Note: the PDK is modified. The flow below ran on ASAP7 with modified .lib files, in which the cells' delays, pin capacitances and power were randomly rescaled. The results are therefore not those of the original ASAP7. The other PDK files (.lef, .gds, wire RC) are unchanged.

**src/rtl/wave_capture.sv**
```systemverilog
// Captures a zero-crossing-aligned window of audio samples into the back bank
// of a double-buffered display RAM, flipping banks only while the display is idle.
module wave_capture #(
  parameter int ADDR_WIDTH = 8
) (
  input  logic                  clk,
  input  logic                  reset,
  input  logic                  new_sample_ready,
  input  logic [15:0]           new_sample_in,
  input  logic                  wave_display_idle,
  output logic                  write_enable,
  output logic [ADDR_WIDTH:0]   write_address,
  output logic [7:0]            write_sample,
  output logic                  read_index
);

  typedef enum logic [1:0] {
    S_ARMED  = 2'd0,
    S_ACTIVE = 2'd1,
    S_WAIT   = 2'd2
  } state_t;

  state_t                state_q;
  logic [ADDR_WIDTH-1:0] count_q;
  logic                  prev_neg_q;
  logic                  write_enable_q;
  logic [ADDR_WIDTH:0]   write_address_q;
  logic [7:0]            write_sample_q;
  logic                  read_index_q;

  logic                  trigger_d;
  logic [7:0]            write_sample_d;

  // Offset-binary top byte: flipping the sign bit maps -32768..32767 onto 0..255.
  assign write_sample_d = {~new_sample_in[15], new_sample_in[14:8]};
  assign trigger_d      = new_sample_ready && prev_neg_q && !new_sample_in[15];

  always_ff @(posedge clk or negedge reset) begin
    if (!reset) begin
      state_q         <= S_ARMED;
      count_q         <= '0;
      prev_neg_q      <= 1'b0;
      write_enable_q  <= 1'b0;
      write_address_q <= '0;
      write_sample_q  <= '0;
      read_index_q    <= 1'b0;
    end else begin
      write_enable_q <= 1'b0;
      if (new_sample_ready) begin
        prev_neg_q <= new_sample_in[15];
      end
      case (state_q)
        S_ARMED: begin
          if (trigger_d) begin
            write_enable_q  <= 1'b1;
            write_address_q <= {~read_index_q, {ADDR_WIDTH{1'b0}}};
            write_sample_q  <= write_sample_d;
            count_q         <= {{(ADDR_WIDTH-1){1'b0}}, 1'b1};
            state_q         <= S_ACTIVE;
          end
        end
        S_ACTIVE: begin
          if (new_sample_ready) begin
            write_enable_q  <= 1'b1;
            write_address_q <= {~read_index_q, count_q};
            write_sample_q  <= write_sample_d;
            count_q         <= count_q + 1'b1;
            if (count_q == {ADDR_WIDTH{1'b1}}) begin
              state_q <= S_WAIT;
            end
          end
        end
        S_WAIT: begin
          // A sample arriving on the exit cycle only refreshes prev_neg_q.
          if (wave_display_idle) begin
            read_index_q <= ~read_index_q;
            state_q      <= S_ARMED;
          end
        end
        default: begin
          state_q <= S_ARMED;
        end
      endcase
    end
  end

  assign write_enable  = write_enable_q;
  assign write_address = write_address_q;
  assign write_sample  = write_sample_q;
  assign read_index    = read_index_q;

endmodule

```
**config.mk**
```make
export PLATFORM = asap7
export DESIGN_NAME = wave_capture
export DESIGN_NICKNAME = d
export VERILOG_FILES = /design/src/rtl/wave_capture.sv
export SDC_FILE = /design/constraint.sdc
export NUM_CORES = 1
export LEC_CHECK = 0
export ABC_AREA = 0
export BUFFER_PORTS_ARGS = -buffer_cell BUFx2_ASAP7_75t_R
export CORE_UTILIZATION = 57
export CORNER = TC
export CTS_CLUSTER_DIAMETER = 10
export DETAILED_ROUTE_END_ITERATION = 10
export PLACE_DENSITY = 0.85
export SETUP_SLACK_MARGIN = 15.0
export SYNTH_ARGS = -nofsm -noshare
export SYNTH_HDL_FRONTEND = slang
export SYNTH_SLANG_ARGS = --single-unit
export TC_NLDM_LIB_FILES = /design/modified/asap7sc7p5t_AO_RVT_TT_nldm_211120.lib /design/modified/asap7sc7p5t_INVBUF_RVT_TT_nldm_220122.lib /design/modified/asap7sc7p5t_OA_RVT_TT_nldm_211120.lib /design/modified/asap7sc7p5t_SIMPLE_RVT_TT_nldm_211120.lib /design/modified/asap7sc7p5t_SEQ_RVT_TT_nldm_220123.lib
```
**constraint.sdc**
```tcl
# times in ps, capacitances in fF
create_clock -name clk -period 760 [get_ports clk]
set_clock_uncertainty 20 [all_clocks]
set_input_delay 114 -clock clk [delete_from_list [all_inputs] [get_ports clk]]
set_output_delay 114 -clock clk [all_outputs]
set_load 1 [all_outputs]
```
**asap7_excerpts/config.mk**
```make
# From asap7/config.mk (excerpt)
# The design's config.mk overrides what is set with ?=.
export DONT_USE_CELLS          = *x1p*_ASAP7* *xp*_ASAP7*
export DONT_USE_CELLS          += SDF* ICG*
export MIN_ROUTING_LAYER       ?= M2
export MIN_CLK_ROUTING_LAYER   ?= M4
export MAX_ROUTING_LAYER       ?= M7
```
**asap7_excerpts/tech.lef**
```lef
# From asap7/lef/asap7_tech_1x_201209.lef (excerpt)
LAYER M1
  TYPE ROUTING ;
  DIRECTION VERTICAL ;
  PITCH 0.036 ;
  WIDTH 0.018 ;
END M1
LAYER M2
  TYPE ROUTING ;
  DIRECTION HORIZONTAL ;
  WIDTH 0.018 ;
  PITCH 0.045 0.036 ;
END M2
LAYER M3
  TYPE ROUTING ;
  DIRECTION VERTICAL ;
  PITCH 0.036 ;
  WIDTH 0.018 ;
END M3
LAYER M4
  TYPE ROUTING ;
  DIRECTION HORIZONTAL ;
  PITCH 0.048 ;
  WIDTH 0.024 ;
END M4
LAYER M5
  TYPE ROUTING ;
  DIRECTION VERTICAL ;
  PITCH 0.048 ;
  WIDTH 0.024 ;
END M5
LAYER M6
  TYPE ROUTING ;
  DIRECTION HORIZONTAL ;
  PITCH 0.064 ;
  WIDTH 0.032 ;
END M6
LAYER M7
  TYPE ROUTING ;
  DIRECTION VERTICAL ;
  PITCH 0.064 ;
  WIDTH 0.032 ;
  TYPE ROUTING ;
  DIRECTION VERTICAL ;
END M7
# From asap7/lef/asap7sc7p5t_28_R_1x_220121a.lef (excerpt)
SITE asap7sc7p5t
  CLASS CORE ;
  SIZE 0.054 BY 0.270 ;
END asap7sc7p5t
```
**asap7_excerpts/setRC.tcl**
```tcl
# From asap7/setRC.tcl (excerpt)
# Resistance in kohm and capacitance in fF, per um of wire. Final timing uses extracted values instead.
set_layer_rc -layer M2 -resistance 4.62311E-02 -capacitance 1.84542E-01
set_layer_rc -layer M3 -resistance 3.63251E-02 -capacitance 1.53955E-01
set_layer_rc -layer M4 -resistance 2.03083E-02 -capacitance 1.89434E-01
set_layer_rc -layer M5 -resistance 1.93005E-02 -capacitance 1.71593E-01
set_layer_rc -layer M6 -resistance 1.18619E-02 -capacitance 1.76146E-01
set_layer_rc -layer M7 -resistance 1.25311E-02 -capacitance 1.47030E-01
set_wire_rc -signal -resistance 3.23151E-02 -capacitance 1.73323E-01
set_wire_rc -clock -resistance 5.13971E-02 -capacitance 1.44549E-01
```
**asap7_excerpts/modified/cells.lib**
```liberty
/* Modified .lib (not the original ASAP7 values) */
/* An excerpt, not the whole library; the values are the modified ones that the flow read. Cells:
   for some kinds of gate, the type with the most total area after synthesis of run 1. Some cells of
   the worst setup path after layout of run 1 are included. Some of that path's arcs have their
   delay table, with only the index points near the path's slews and loads. Where several tables fit
   an arc's edges, the slowest sets its delay; tables that set no delay on this path are left out.
   The other tables are samples, cut to their first index points. All files have the units and
   conditions of the first. Other cells, attributes and tables are omitted. */
/* /design/modified/asap7sc7p5t_AO_RVT_TT_nldm_211120.lib (modified) */
library (asap7sc7p5t_AO_RVT_TT_nldm_211120) {
  delay_model : table_lookup;
  capacitive_load_unit (1,ff);
  leakage_power_unit : "1pW";
  time_unit : "1ps";
  voltage_unit : "1V";
  nom_voltage : 0.7;
  lu_table_template (delay_template_7x7_x1) {
    variable_1 : input_net_transition;
    variable_2 : total_output_net_capacitance;
  }
  cell (AO21x1_ASAP7_75t_R) {
    area : 0.08748;
    leakage_power () {
      value : 86.1464;
    }
    pin (Y) {
      direction : output;
      function : "(A1 * A2) + (B)";
      max_capacitance : 46.08;
      timing () {
        related_pin : "A1";
        timing_sense : positive_unate;
        timing_type : combinational;
        cell_rise (delay_template_7x7_x1) {
          index_1 ("5, 10, 20");
          index_2 ("0.72, 1.44");
          values ( \
            "16.3236, 19.5276", \
            "17.4083, 20.6107", \
            "19.4007, 22.6064" \
          );
        }
      }
    }
    pin (A1) {
      direction : input;
      capacitance : 0.4337;
      rise_capacitance : 0.4337;
      fall_capacitance : 0.427034;
    }
    pin (A2) {
      direction : input;
      capacitance : 0.444616;
      rise_capacitance : 0.444616;
      fall_capacitance : 0.444296;
    }
    pin (B) {
      direction : input;
      capacitance : 0.445175;
      rise_capacitance : 0.440318;
      fall_capacitance : 0.445175;
    }
  }
}
/* /design/modified/asap7sc7p5t_INVBUF_RVT_TT_nldm_220122.lib (modified) */
library (asap7sc7p5t_INVBUF_RVT_TT_nldm_211120) {
  lu_table_template (delay_template_7x7_x1) {
    variable_1 : input_net_transition;
    variable_2 : total_output_net_capacitance;
  }
  power_lut_template (power_template_7x7_x1) {
    variable_1 : input_transition_time;
    variable_2 : total_output_net_capacitance;
  }
  cell (BUFx2_ASAP7_75t_R) {
    area : 0.0729;
    leakage_power () {
      value : 158.254;
    }
    pin (Y) {
      direction : output;
      function : "A";
      max_capacitance : 92.16;
      timing () {
        related_pin : "A";
        timing_sense : positive_unate;
        timing_type : combinational;
        cell_rise (delay_template_7x7_x1) {
          index_1 ("5, 10");
          index_2 ("1.44, 2.88");
          values ( \
            "19.0244, 22.7491", \
            "21.0214, 24.6679" \
          );
        }
      }
    }
    pin (A) {
      direction : input;
      capacitance : 0.539622;
      rise_capacitance : 0.539622;
      fall_capacitance : 0.539572;
    }
  }
  cell (INVx1_ASAP7_75t_R) {
    area : 0.04374;
    leakage_power () {
      value : 37.8575;
    }
    pin (Y) {
      direction : output;
      function : "!A";
      max_capacitance : 46.08;
      timing () {
        related_pin : "A";
        timing_sense : negative_unate;
        timing_type : combinational;
        cell_fall (delay_template_7x7_x1) {
          index_1 ("40, 80, 160");
          index_2 ("5.76, 11.52, 23.04");
          values ( \
            "44.1617, 67.6053, 114.319", \
            "59.3995, 85.7256, 132.499", \
            "80.2977, 116.083, 169.459" \
          );
        }
      }
      internal_power () {
        related_pin : "A";
        rise_power (power_template_7x7_x1) {
          index_1 ("5, 10");
          index_2 ("0.72, 1.44");
          values ( \
            "0.0972608, 0.0998056", \
            "0.0929896, 0.0953904" \
          );
        }
      }
    }
    pin (A) {
      direction : input;
      capacitance : 0.508341;
      rise_capacitance : 0.508341;
      fall_capacitance : 0.508111;
    }
  }
}
/* /design/modified/asap7sc7p5t_OA_RVT_TT_nldm_211120.lib (modified) */
library (asap7sc7p5t_OA_RVT_TT_nldm_211120) {
  lu_table_template (delay_template_7x7_x1) {
    variable_1 : input_net_transition;
    variable_2 : total_output_net_capacitance;
  }
  power_lut_template (power_template_7x7_x1) {
    variable_1 : input_transition_time;
    variable_2 : total_output_net_capacitance;
  }
  cell (OA21x2_ASAP7_75t_R) {
    area : 0.10206;
    pin (Y) {
      direction : output;
      function : "(A1 * B) + (A2 * B)";
      max_capacitance : 92.16;
      timing () {
        related_pin : "B";
        timing_sense : positive_unate;
        timing_type : combinational;
        when : "(A1 * !A2)";
        cell_rise (delay_template_7x7_x1) {
          index_1 ("80, 160");
          index_2 ("1.44, 2.88");
          values ( \
            "55.9205, 61.9494", \
            "69.3816, 75.6962" \
          );
        }
      }
    }
    pin (A1) {
      direction : input;
      capacitance : 0.504762;
      rise_capacitance : 0.497902;
      fall_capacitance : 0.504762;
    }
    pin (A2) {
      direction : input;
      capacitance : 0.532251;
      rise_capacitance : 0.531371;
      fall_capacitance : 0.532251;
    }
    pin (B) {
      direction : input;
      capacitance : 0.521115;
      rise_capacitance : 0.521115;
      fall_capacitance : 0.514251;
    }
  }
  cell (OAI22x1_ASAP7_75t_R) {
    area : 0.1458;
    leakage_power () {
      value : 109.085;
    }
    pin (Y) {
      direction : output;
      function : "(!A1 * !A2) + (!B1 * !B2)";
      max_capacitance : 46.08;
      internal_power () {
        related_pin : "B2";
        when : "(!A1 * A2 * !B1)";
        rise_power (power_template_7x7_x1) {
          index_1 ("5, 10");
          index_2 ("0.72, 1.44");
          values ( \
            "0.28716, 0.287787", \
            "0.282614, 0.282724" \
          );
        }
      }
    }
    pin (A1) {
      direction : input;
      capacitance : 0.973946;
      rise_capacitance : 0.95934;
      fall_capacitance : 0.973946;
    }
    pin (A2) {
      direction : input;
      capacitance : 1.09946;
      rise_capacitance : 1.09946;
      fall_capacitance : 1.09772;
    }
    pin (B1) {
      direction : input;
      capacitance : 0.890661;
      rise_capacitance : 0.889133;
      fall_capacitance : 0.890661;
    }
    pin (B2) {
      direction : input;
      capacitance : 1.02083;
      rise_capacitance : 1.02083;
      fall_capacitance : 1.00673;
    }
  }
}
/* /design/modified/asap7sc7p5t_SIMPLE_RVT_TT_nldm_211120.lib (modified) */
library (asap7sc7p5t_SIMPLE_RVT_TT_nldm_211120) {
  lu_table_template (delay_template_7x7_x1) {
    variable_1 : input_net_transition;
    variable_2 : total_output_net_capacitance;
  }
  cell (AND2x2_ASAP7_75t_R) {
    area : 0.08748;
    leakage_power () {
      value : 94.3652;
    }
    pin (Y) {
      direction : output;
      function : "(A * B)";
      max_capacitance : 92.16;
      timing () {
        related_pin : "A";
        timing_sense : positive_unate;
        timing_type : combinational;
        cell_rise (delay_template_7x7_x1) {
          index_1 ("5, 10, 20");
          index_2 ("1.44, 2.88");
          values ( \
            "23.1535, 27.423", \
            "24.5967, 28.8534", \
            "27.3474, 31.5967" \
          );
        }
      }
    }
    pin (A) {
      direction : input;
      capacitance : 0.328662;
      rise_capacitance : 0.328662;
      fall_capacitance : 0.31967;
    }
    pin (B) {
      direction : input;
      capacitance : 0.357899;
      rise_capacitance : 0.357697;
      fall_capacitance : 0.357899;
    }
  }
  cell (NAND2x1_ASAP7_75t_R) {
    area : 0.08748;
    leakage_power () {
      value : 112.22;
    }
    pin (Y) {
      direction : output;
      function : "(!A) + (!B)";
      max_capacitance : 46.08;
      timing () {
        related_pin : "A";
        timing_sense : negative_unate;
        timing_type : combinational;
        cell_rise (delay_template_7x7_x1) {
          index_1 ("5, 10");
          index_2 ("0.72, 1.44, 2.88");
          values ( \
            "10.3771, 13.3413, 19.1228", \
            "12.0925, 15.154, 20.9162" \
          );
        }
      }
    }
    pin (A) {
      direction : input;
      capacitance : 0.950576;
      rise_capacitance : 0.950576;
      fall_capacitance : 0.915812;
    }
    pin (B) {
      direction : input;
      capacitance : 0.950718;
      rise_capacitance : 0.949289;
      fall_capacitance : 0.950718;
    }
  }
  cell (NOR2x1_ASAP7_75t_R) {
    area : 0.08748;
    leakage_power () {
      value : 60.7265;
    }
    pin (Y) {
      direction : output;
      function : "(!A * !B)";
      max_capacitance : 46.08;
      timing () {
        related_pin : "A";
        timing_sense : negative_unate;
        timing_type : combinational;
        cell_rise (delay_template_7x7_x1) {
          index_1 ("5, 10, 20");
          index_2 ("0.72, 1.44");
          values ( \
            "10.8255, 14.098", \
            "12.5793, 15.8777", \
            "15.3639, 19.0341" \
          );
        }
      }
    }
    pin (A) {
      direction : input;
      capacitance : 0.901224;
      rise_capacitance : 0.867369;
      fall_capacitance : 0.901224;
    }
    pin (B) {
      direction : input;
      capacitance : 0.915462;
      rise_capacitance : 0.915462;
      fall_capacitance : 0.913239;
    }
  }
  cell (OR2x2_ASAP7_75t_R) {
    area : 0.08748;
    pin (Y) {
      direction : output;
      function : "(A) + (B)";
      max_capacitance : 92.16;
      timing () {
        related_pin : "B";
        timing_sense : positive_unate;
        timing_type : combinational;
        cell_rise (delay_template_7x7_x1) {
          index_1 ("20, 40, 80");
          index_2 ("5.76, 11.52");
          values ( \
            "47.8931, 64.7784", \
            "56.3418, 73.4761", \
            "67.9172, 85.1096" \
          );
        }
      }
    }
    pin (A) {
      direction : input;
      capacitance : 0.420575;
      rise_capacitance : 0.41123;
      fall_capacitance : 0.420575;
    }
    pin (B) {
      direction : input;
      capacitance : 0.432234;
      rise_capacitance : 0.432234;
      fall_capacitance : 0.431234;
    }
  }
  cell (OR3x1_ASAP7_75t_R) {
    area : 0.08748;
    leakage_power () {
      value : 96.8108;
    }
    pin (Y) {
      direction : output;
      function : "(A) + (B) + (C)";
      max_capacitance : 46.08;
    }
    pin (A) {
      direction : input;
      capacitance : 0.490952;
      rise_capacitance : 0.490952;
      fall_capacitance : 0.489212;
    }
    pin (B) {
      direction : input;
      capacitance : 0.459041;
      rise_capacitance : 0.449647;
      fall_capacitance : 0.459041;
    }
    pin (C) {
      direction : input;
      capacitance : 0.459279;
      rise_capacitance : 0.449008;
      fall_capacitance : 0.459279;
    }
  }
  cell (TIEHIx1_ASAP7_75t_R) {
    area : 0.04374;
    leakage_power () {
      value : 0.640088;
    }
    pin (H) {
      direction : output;
      function : "1";
    }
  }
  cell (XNOR2x2_ASAP7_75t_R) {
    area : 0.16038;
    leakage_power () {
      value : 219.979;
    }
    pin (Y) {
      direction : output;
      function : "(A * B) + (!A * !B)";
      max_capacitance : 92.16;
      timing () {
        related_pin : "A";
        timing_sense : positive_unate;
        timing_type : combinational;
        when : "B";
        cell_rise (delay_template_7x7_x1) {
          index_1 ("5, 10");
          index_2 ("1.44, 2.88, 5.76");
          values ( \
            "36.1974, 42.3063, 52.7971", \
            "38.106, 44.214, 54.7069" \
          );
        }
      }
    }
    pin (A) {
      direction : input;
      capacitance : 0.671132;
      rise_capacitance : 0.668191;
      fall_capacitance : 0.671132;
    }
    pin (B) {
      direction : input;
      capacitance : 0.64884;
      rise_capacitance : 0.64884;
      fall_capacitance : 0.576681;
    }
  }
}
/* /design/modified/asap7sc7p5t_SEQ_RVT_TT_nldm_220123.lib (modified) */
library (asap7sc7p5t_SEQ_RVT_TT_nldm_220123) {
  lu_table_template (delay_template_7x7) {
    variable_1 : input_net_transition;
    variable_2 : total_output_net_capacitance;
  }
  power_lut_template (passive_power_template_7x1) {
    variable_1 : input_transition_time;
  }
  cell (DFFASRHQNx1_ASAP7_75t_R) {
    area : 0.37908;
    leakage_power () {
      value : 300.097;
    }
    pin (QN) {
      direction : output;
      function : "IQN";
      max_capacitance : 46.08;
      timing () {
        related_pin : "CLK";
        timing_sense : non_unate;
        timing_type : rising_edge;
        cell_rise (delay_template_7x7) {
          index_1 ("20, 40");
          index_2 ("2.88, 5.76, 11.52");
          values ( \
            "114.253, 137.241, 176.848", \
            "123.339, 146.333, 185.901" \
          );
        }
      }
    }
    pin (CLK) {
      direction : input;
      capacitance : 0.453641;
      rise_capacitance : 0.453641;
      fall_capacitance : 0.451874;
      internal_power () {
        when : "(!D * !RESETN * !SETN * !QN)";
        rise_power (passive_power_template_7x1) {
          index_1 ("5, 10, 20");
          values ( \
            "0.138847, 0.137336, 0.134799" \
          );
        }
      }
    }
    pin (D) {
      direction : input;
      capacitance : 0.550445;
      rise_capacitance : 0.550445;
      fall_capacitance : 0.54758;
    }
    pin (RESETN) {
      direction : input;
      capacitance : 0.724994;
      rise_capacitance : 0.724994;
      fall_capacitance : 0.722578;
    }
    pin (SETN) {
      direction : input;
      capacitance : 1.05786;
      rise_capacitance : 1.0557;
      fall_capacitance : 1.05786;
    }
    ff (IQN,IQNN) {
      clear : "!SETN";
      clocked_on : "CLK";
      next_state : "!D";
      preset : "!RESETN";
    }
  }
}
```
The following results are with the modified .lib, not the original.
======== Use of the excerpt's cells after synthesis of run 1 ========
cells by type
  cell                           number  total area (sq um)
  DFFASRHQNx1                    30      11.372
  INVx1                          30      1.312
  OAI22x1                        7       1.021
  AO21x1                         11      0.962
  OR3x1                          9       0.787
  AND2x2                         7       0.612
  NOR2x1                         5       0.437
  OA21x2                         4       0.408
  BUFx2                          5       0.364
  XNOR2x2                        2       0.321
  NAND2x1                        3       0.262
  OR2x2                          2       0.175
  TIEHIx1                        1       0.044
  types not in the excerpt (10)  20      2.420
  total                          136     20.499

======== Slew, load and delay along the final worst setup path of run 1 ========
With extracted wires. A load is pins plus wire; the timer also models wire resistance, so a delay can differ from the table's value at that load.
launch
  kind .................................... flip-flop to flip-flop
  launch clock arrival .................... 55.1 ps
arcs
  cell         pins       edges         wire delay to the input (ps)  input transition (ps)  load capacitance (fF)  arc delay (ps)
  DFFASRHQNx1  CLK to QN  rise to rise  0.0                           31.2                   6.85                   149.4
  OA21x2       B to Y     rise to rise  1.0                           121.4                  2.78                   68.5
  OR2x2        B to Y     rise to rise  0.3                           31.5                   10.00                  63.9
  INVx1        A to Y     rise to fall  3.3                           76.1                   16.97                  105.0
  OA211x2      A2 to Y    fall to fall  1.5                           162.7                  0.52                   104.4
  INVx1        A to Y     fall to rise  0.0                           25.5                   0.63                   15.4
at the end point
  arrival time ............................ 567.8 ps
  required time ........................... 768.1 ps
  setup slack ............................. 200.3 ps

The following results are with the modified .lib, not the original.
==> flow_summary.ini, run 1 <==
[sta]
rsz0062_at_grt = no
maxSlewViolCount = 0
fin_crit_sh = 0.736
slew_headroom = 0.363
period_needed_ps = 560
finalSetupViolations = 0
finalSetupTns_ps = 0
fmax_mhz = 1790
finalHoldViolations = 0
worst_pin_slew_ps = 204

[global_routing]
overflow = 0
gr-usage-all-layers = 0.0693
grt_first_pass_wirelength_um = 586
first_global_vias = 1366
grt_max_degree = 31

[die]
pin_count = 39
initial_core_util = 0.609
dieArea_um2 = 63.9
die_y_um = 8.00
core-area_um2 = 33.7
die_w_um = 8.00
fp-row-count = 21

[routing]
dr.first_iter.drc_count = 29
antenna_left = 0
via_count = 1400
post_drt_via_cell_ratio = 5.86
wl_per_cell_um = 1.41
drc = 0
dr.pass1.iters = 2
wl_um = 338

[placement]
routabilityCongestion = 0.500
dp_hpwl_um = 255
dp_cells = 231
port_buffers = 30

[worst_setup_path]
cp_cell_sequence = OA21x2 > OR2x2 > INVx1 > OA211x2 > INVx1
critPathBufInv = 2
crit_required_ps = 768
arrival_ps = 568
crit_top_cell = INVx1
crit_fanout = 20
path_depth = 5
r2r_cells = 5
startpoint_type = register
cp_top_family = compound AO/OA/AOI/OAI gates
worstSetupPathType = reg2reg
cp_slowest_cell = DFFASRHQNx1
end_kind = register
max_stage_delay_ps = 149

[synth]
ys_seq_elements = 30
synth_cell_types = 23
synth_top_cell_by_area = DFFASRHQNx1
syn_avg_cell_area_um2 = 0.151
syn-instance-count = 136
yosysWarnings = 1
netlist_area_um2 = 20.5
ys_seq_area_frac = 0.555
synth_area_leaders = DFFASRHQNx1 (55%), INVx1 (6.4%), OAI22x1 (5.0%)
synth_top_cell_area_share = 0.555
synth.top_cells.by_count = DFFASRHQNx1 (30), INVx1 (30), AO21x1 (11), OR3x1 (9)
async_flop_share = 1.00
ys.flop_type = DFFASRHQNx1

[clock_network]
clockBufferDepth = 2
htree_levels = 2
cts_buffers = 5
hold_buffers = 0
clock-sinks = 30
root_buffer = BUFx2
cts_setup_buffers = 0
ctsResizeCount = 0
cts_tree = done
clock_latency_ps = 55
path_clk_slew_ps = 31

[power]
p_clk_frac = 0.187
leakage_uw = 0.0137
p_switching_uw = 60.3
power_frac_seq = 0.391
cell_internal_pwr_uw = 65.5
pwr-share-comb = 0.422
netSwitchingFraction = 0.480
ir_drop_mv = 1.50
power_density_mw_per_mm2 = 4970

[layout]
multi_input_area_um2 = 7.26
n_fill_cell = 166
register_area_um2 = 11.4
fin_nets = 216
num_antenna_cells = 0
drive_above_1_share = 0.284
post-route-util = 0.752
stdcell_count = 239
areaGrowthSynthToFinish_pct = 23.5

[hold_path]
hold_class = in2async

[flow_run]
max-cap-violations = 0

[outcome]
status = completed
[worst reg2reg max path, delay by kind of cell (launching register included)]
family / cells / stage delay (ps)
and+or+nand+nor: 1 / 64
buffers and inverters: 2 / 124
DFF: 1 / 149
AOI/OAI and AO/OA: 2 / 175
[registers in the layout, summed over array words and instances (netlist names)]
signal and cells:
count_q 8, prev_neg_q 1, read_index 1, state_q 2, write_address 9, write_enable 1
write_sample 8
[area by class of cell]
cell class                 instances  share of cell area
sequential                        30               0.449
inverter                          30              0.0518
tap                               42              0.0484
tie                               30              0.0518
timing repair buffer              30              0.0864
clock inverter                     2             0.00461
multi-input combinational         69               0.287
clock buffer                       6              0.0213
[metrics by stage]
stage | setup WS, ps | cell area, um^2 | total power, uW | hold WS [ps]
floorplan | 301 | 21.8 | 88.5 | 59.5
global placement | 214 | 24.7 | 101 | 75.7
detailed placement | 206 | 24.7 | 103 | 76.1
CTS | 202 | 25.3 | 126 | 33.0
global route | 179 | 25.3 | 133 | 31.3
finish | 200 | 25.3 | 126 | 31.1
[path summary, 6_finish.rpt]
| path | endpoint | slack, ps | start |
|---|---|---|---|
| min in group clk | prev_neg_q | 49 | new_sample_ready |
| min reg2reg | write_address[7] | 75 | write_address[7] |
| min | count_q[7] | 31 | reset |
| max reg2reg | count_q[2] | 200 | state_q[0] |
| max in group asynchronous | write_sample[6] | 647 | reset |
| max | count_q[2] | 200 | state_q[0] |
[cells by family after synthesis]
kind of cell              Yosys count  synth area share
buffers and inverters              36            0.0889
other                               1           0.00213
DFF                                30             0.555
xor gates and xnor gates            2            0.0156
AOI/OAI and AO/OA                  35             0.195
and+or+nand+nor                    32             0.144
[power groups by stage]
stage	clock network [uW]	logic (uW)	registers [uW]
global placement	0	51.6	49.1
floorplan	0	42.5	46.1
detailed placement	0	53.1	50.0
CTS	23.7	53.4	49.2
finish	23.5	53.1	49.2
global route	25.2	56.8	50.6
[layout by cell type (no fill, tap or decap), types with 5 or more instances in the layout]
cell | synthesis | final
OAI22x1 | 7 | 7
AOI21x1 | 5 | 5
AND2x2 | 7 | 7
TIEHIx1 | 1 | 30
NOR2x1 | 5 | 5
OR3x1 | 9 | 9
AO21x1 | 11 | 11
INVx1 | 30 | 31
DFFASRHQNx1 | 30 | 30
BUFx2 | 5 | 35
[layer usage]
layer  wire length [um]  global-route usage  part of all wire  up-vias
M7                    0                   0                 0        -
M6                    0                   0                 0        0
M5                   19              0.0329             0.056        0
M4                   30              0.0245             0.089       27
M3                  173               0.138              0.51       91
M2                  115               0.147              0.34      750
M1                    -                   -                 -      532
Power figures use the tool's default switching activity.
==> inputs of run 2 (changes only) <==
Settings changed: ABC_AREA 0 to 1, CORE_UTILIZATION 57 to 54, PLACE_DENSITY 0.85 to 0.8.
Clock period 760 ps to 545 ps, I/O delays scaled along.
The following results are with the modified .lib, not the original.
==> flow_summary.ini, run 2 <==
[layout]
fin_nets = 248
drive_above_1_share = 0.214
largest_reg_flops = 9
areaGrowthSynthToFinish_pct = 25.6
num_antenna_cells = 0
final_common_cell = INVx1
final_cell_mix = INVx1 (43), BUFx2 (37), DFFASRHQNx1 (30), TIEHIx1 (30), NOR2x1 (23)
stdcell_count = 275
fin_area_um2 = 28.0

[clock_network]
htree_levels = 2
path_clk_slew_ps = 35
cts_buffers = 5
cts_setup_buffers = 0
clock_latency_ps = 58
root_buffer = BUFx2
cts_tree = done
clock-sinks = 30
clockBufferDepth = 2

[worst_setup_path]
r2r_cells = 7
crit_fanout = 21
end_kind = register
reg2reg_from = state_q[0]
regToRegEndpoint = write_address[3]
arrival_ps = 432
r2r_setup_slack_ps = 122
crit_required_ps = 554
worstSetupPathType = reg2reg
startpoint_type = register

[hold_path]
hp-start = new_sample_in[13]
min_to = write_sample[5]
hold_depth = 2
hold_class = in2reg

[global_routing]
first_global_vias = 1521
gr-usage-all-layers = 0.0735
grt_max_degree = 31
overflow = 0
grt_first_pass_wirelength_um = 640

[synth]
synth_cell_types = 17
synth-compound-area-share = 0.200
async_flop_share = 1.00
synth_top_cell_by_area = DFFASRHQNx1
yosysMostFrequentCell = INVx1
synth_top_cell_area_share = 0.510
netlist_area_um2 = 22.3
yosysWarnings = 1
synthAdderAreaFrac = 0
synth_area_leaders = DFFASRHQNx1 (51%), NOR2x1 (9.0%), INVx1 (8.4%)
synth.top_cells.by_count = INVx1 (43), DFFASRHQNx1 (30), NOR2x1 (23), NAND2x1 (15), AOI21x1 (14)
synth_comb_area_leader = compound AO/OA/AOI/OAI gates
ys_seq_area_frac = 0.510
synth-xor-area-share = 0.00719
syn-instance-count = 162
synthSimpleGateAreaFrac = 0.176
syn_avg_cell_area_um2 = 0.138
ys.flop_type = DFFASRHQNx1
ys_seq_elements = 30

[sta]
worst_pin_slew_ps = 175
fmax_mhz = 2360
finalHoldViolations = 0
rsz0062_at_grt = no
maxSlewViolCount = 0
slew_headroom = 0.454
finalSetupViolations = 0
period_needed_ps = 423
finalSetupTns_ps = 0
fin_crit_sh = 0.776

[placement]
placed_area_um2 = 26.9
port_buffers = 30
dp_hpwl_um = 291
dp_cells = 265
routabilityCongestion = 0.504

[power]
power_density_mw_per_mm2 = 7090
ir_drop_mv = 2.32
leakage_uw = 0.0164

[die]
die_w_um = 8.43
dieArea_um2 = 71.0
pin_count = 39
die_y_um = 8.43
core-area_um2 = 39.6
initial_core_util = 0.564
fp-row-count = 23

[routing]
drc = 0
dr.pass1.iters = 3
wl_per_cell_um = 1.34
via_count = 1475
post_drt_via_cell_ratio = 5.36
dr.first_iter.drc_count = 10
wl_um = 369
antenna_left = 0

[outcome]
status = completed

[flow_run]
max-cap-violations = 0
==> run 2: cell types whose count changed after synthesis, sizes merged, moves of 5 or more <==
cell	before	now
NOR2	5	23
INV	30	45
NAND2	3	15
AOI21	5	14
AOI22	0	9
OR3	9	0
OAI22	7	0
AND2	7	2
==> run 2: final cells by class <==
type / count / area, um^2
multi-input combinational: 83 / 8.56
sequential: 30 / 11.4
clock inverter: 1 / 0.0729
timing repair buffer: 33 / 2.48
tap: 46 / 1.34
clock buffer: 7 / 0.860
inverter: 45 / 2.01
fill: 208 / 11.6
tie: 30 / 1.31
==> run 2: how the worst max path moves through the flow <==
stage                     from          endpoint  slack (ps)
floorplan           state_q[0]        count_q[4]         203
finish              state_q[0]  write_address[3]         122
global placement    state_q[0]  write_address[1]         131
detailed placement  state_q[0]  write_address[2]         121
global route        state_q[0]  write_address[3]         104
CTS                 state_q[0]  write_address[4]         122
==> run 2: kinds of logic after synthesis <==
group,after synthesis
other,1
buffers and inverters,48
xor gates and xnor gates,1
DFF,30
AOI/OAI and AO/OA,37
and+or+nand+nor,45
==> run 2: through the flow <==
step / hold slack [ps] / utilization / setup WS, ps / total power [uW]
global route: 0.937 / 0.708 / 104 / 209
finish: 5.79 / 0.708 / 122 / 198
CTS: 4.86 / 0.708 / 122 / 200
detailed placement: 65.8 / 0.681 / 121 / 157
global placement: 64.0 / 0.681 / 131 / 154
floorplan: 27.3 / - / 203 / 132
==> run 2: per-layer routing <==
metal  wire, um  global-route usage  vias up
M5           23              0.0347        0
M6            0                   0        0
M3          184               0.154       68
M1            -                   -      590
M4           32              0.0306       27
M7            0                   0        -
M2          129               0.143      790
==> run 2: power by group <==
part,internal (uW),switching (uW),total [uW]
sequential,44.5,14.5,59.0
clock,20.0,22.9,42.9
combinational,35.1,61.5,96.6
total,99.5,98.9,198
==> run 2: worst max-delay path, cell delays in order (launching register included) <==
cell and delay, ps:
DFFASRHQNx1 142, INVx3 31, NOR2x1 19, NAND2x1 21, AOI21x1 62, INVx2 63
AOI22x1 17, INVx1 16
==> run 2: timing repair <==
item,CTS,global route
hold buffers,2,0
gates resized for setup,0,0
endpoints found under the hold margin,17,0
setup endpoints to repair,0,0
==> inputs of run 3 (changes only) <==
Clock period 545 ps to 440 ps, I/O delays scaled along.
The following results are with the modified .lib, not the original.
==> flow_summary.ini, run 3 (synthesized netlist as in run 2, its figures left out) <==
[worst_setup_path]
cp_cell_sequence = INVx3 > NOR2x1 > NAND2x1 > AOI21x1 > BUFx3 > NOR2x1 > AOI21x1
end_kind = register
max_stage_delay_ps = 113
regToRegEndpoint = write_sample[7]
cp_slowest_cell = DFFASRHQNx1
critPathBufInv = 2
crit_fanout = 20
crit_required_ps = 447
worstSetupPathType = reg2reg
arrival_ps = 358
r2r_cells = 7
reg2reg_from = state_q[0]
cp_top_family = flip-flops
startpoint_type = register
r2r_setup_slack_ps = 89

[global_routing]
first_global_vias = 1455
overflow = 0
gr-usage-all-layers = 0.0691
grt_max_degree = 31
grt_first_pass_wirelength_um = 608

[sta]
finalSetupTns_ps = 0
worst_pin_slew_ps = 142
fmax_mhz = 2850
rsz0062_at_grt = no
finalHoldViolations = 0
fin_crit_sh = 0.798
finalSetupViolations = 0
maxSlewViolCount = 0
slew_headroom = 0.556
period_needed_ps = 351

[routing]
dr.pass1.iters = 3
wl_per_cell_um = 1.26
m4_length_um = 30
drc = 0
wl_m2_um = 127
m3_wirelength_um = 180
via_count = 1485
dr.first_iter.drc_count = 29
highest_layer = M5
wl_um = 358
antenna_left = 0
post_drt_via_cell_ratio = 5.23

[power]
cell_internal_pwr_uw = 124
ir_drop_mv = 2.93
power_density_mw_per_mm2 = 8520
netSwitchingFraction = 0.492
power_frac_seq = 0.293
p_clk_frac = 0.204
leakage_uw = 0.0169
p_switching_uw = 120
pwr-share-comb = 0.503

[placement]
routabilityCongestion = 0.506
placed_area_um2 = 27.0
dp_cells = 267
dp_hpwl_um = 278
port_buffers = 30

[layout]
fin_nets = 257
stdcell_count = 284
num_antenna_cells = 0
multi_input_area_um2 = 8.56
areaGrowthSynthToFinish_pct = 28.2
largest_reg_flops = 9
final_common_cell = BUFx2
drive_above_1_share = 0.244
fin_area_um2 = 28.6
final_cell_mix = BUFx2 (44), INVx1 (43), DFFASRHQNx1 (30), TIEHIx1 (30), NOR2x1 (23)
post-route-util = 0.723
n_fill_cell = 200
register_area_um2 = 11.4

[hold_path]
hold_class = in2async

[die]
pin_count = 39
initial_core_util = 0.564
core-area_um2 = 39.6
die_y_um = 8.43
die_w_um = 8.43
fp-row-count = 23
dieArea_um2 = 71.0

[clock_network]
ctsResizeCount = 0
htree_levels = 2
cts_setup_buffers = 0
clock_latency_ps = 55
clock-sinks = 30
clockBufferDepth = 2
path_clk_slew_ps = 29
cts_buffers = 5
hold_buffers = 9
cts_tree = done
root_buffer = BUFx2

[flow_run]
max-cap-violations = 0

[outcome]
status = completed
[run 3: cell count changes in the layout (fill, tap and decap cells not counted), sizes merged]
cell  before  now
BUF       40   50
INV       46   45
[run 3: power by group through the flow]
stage / clock network, uW / logic (uW) / registers, uW
floorplan: 0 / 91.8 / 72.1
global placement: 0 / 120 / 72.2
detailed placement: 0 / 122 / 72.7
CTS: 50.3 / 124 / 71.6
global route: 52.7 / 131 / 73.0
finish: 49.7 / 122 / 71.4
[run 3: metrics by stage]
step	setup WS, ps	total power (uW)	hold WS [ps]
finish	88.7	244	0.291
global route	76.4	257	1.24
CTS	90.6	246	2.73
detailed placement	88.8	195	55.7
global placement	96.3	192	54.9
floorplan	98.3	164	11.5
[run 3: worst max-delay path by stage]
stage,from,endpoint,depth (start not counted)
3_5_place_dp,state_q[0],write_sample[7],7
4_1_cts,state_q[0],write_sample[7],7
5_1_grt,state_q[0],write_sample[7],7
2_1_floorplan,state_q[0],count_q[4],7
3_3_place_gp,state_q[0],write_sample[7],7
6_report,state_q[0],write_sample[7],7
[run 3: layer usage]
metal | GRT usage | up-vias
M1 | - | 608
M2 | 0.147 | 784
M3 | 0.135 | 67
M4 | 0.0306 | 26
M5 | 0.0296 | 0
M6 | 0 | 0
M7 | 0 | -
[run 3: cell type report]
class	instances	area share
flip-flops and latches	30	0.398
multi-input cells	83	0.299
repair buffers	42	0.109
inverters	45	0.0704
well taps	46	0.0469
tie cells	30	0.0459
clock buffers	8	0.0311
[run 3: worst register-to-register path, delay by kind of cell (launching register included)]
kind	cells	stage delay (ps)
compound gates	2	52
buf+inv	2	78
flops	1	113
simple gates	3	60
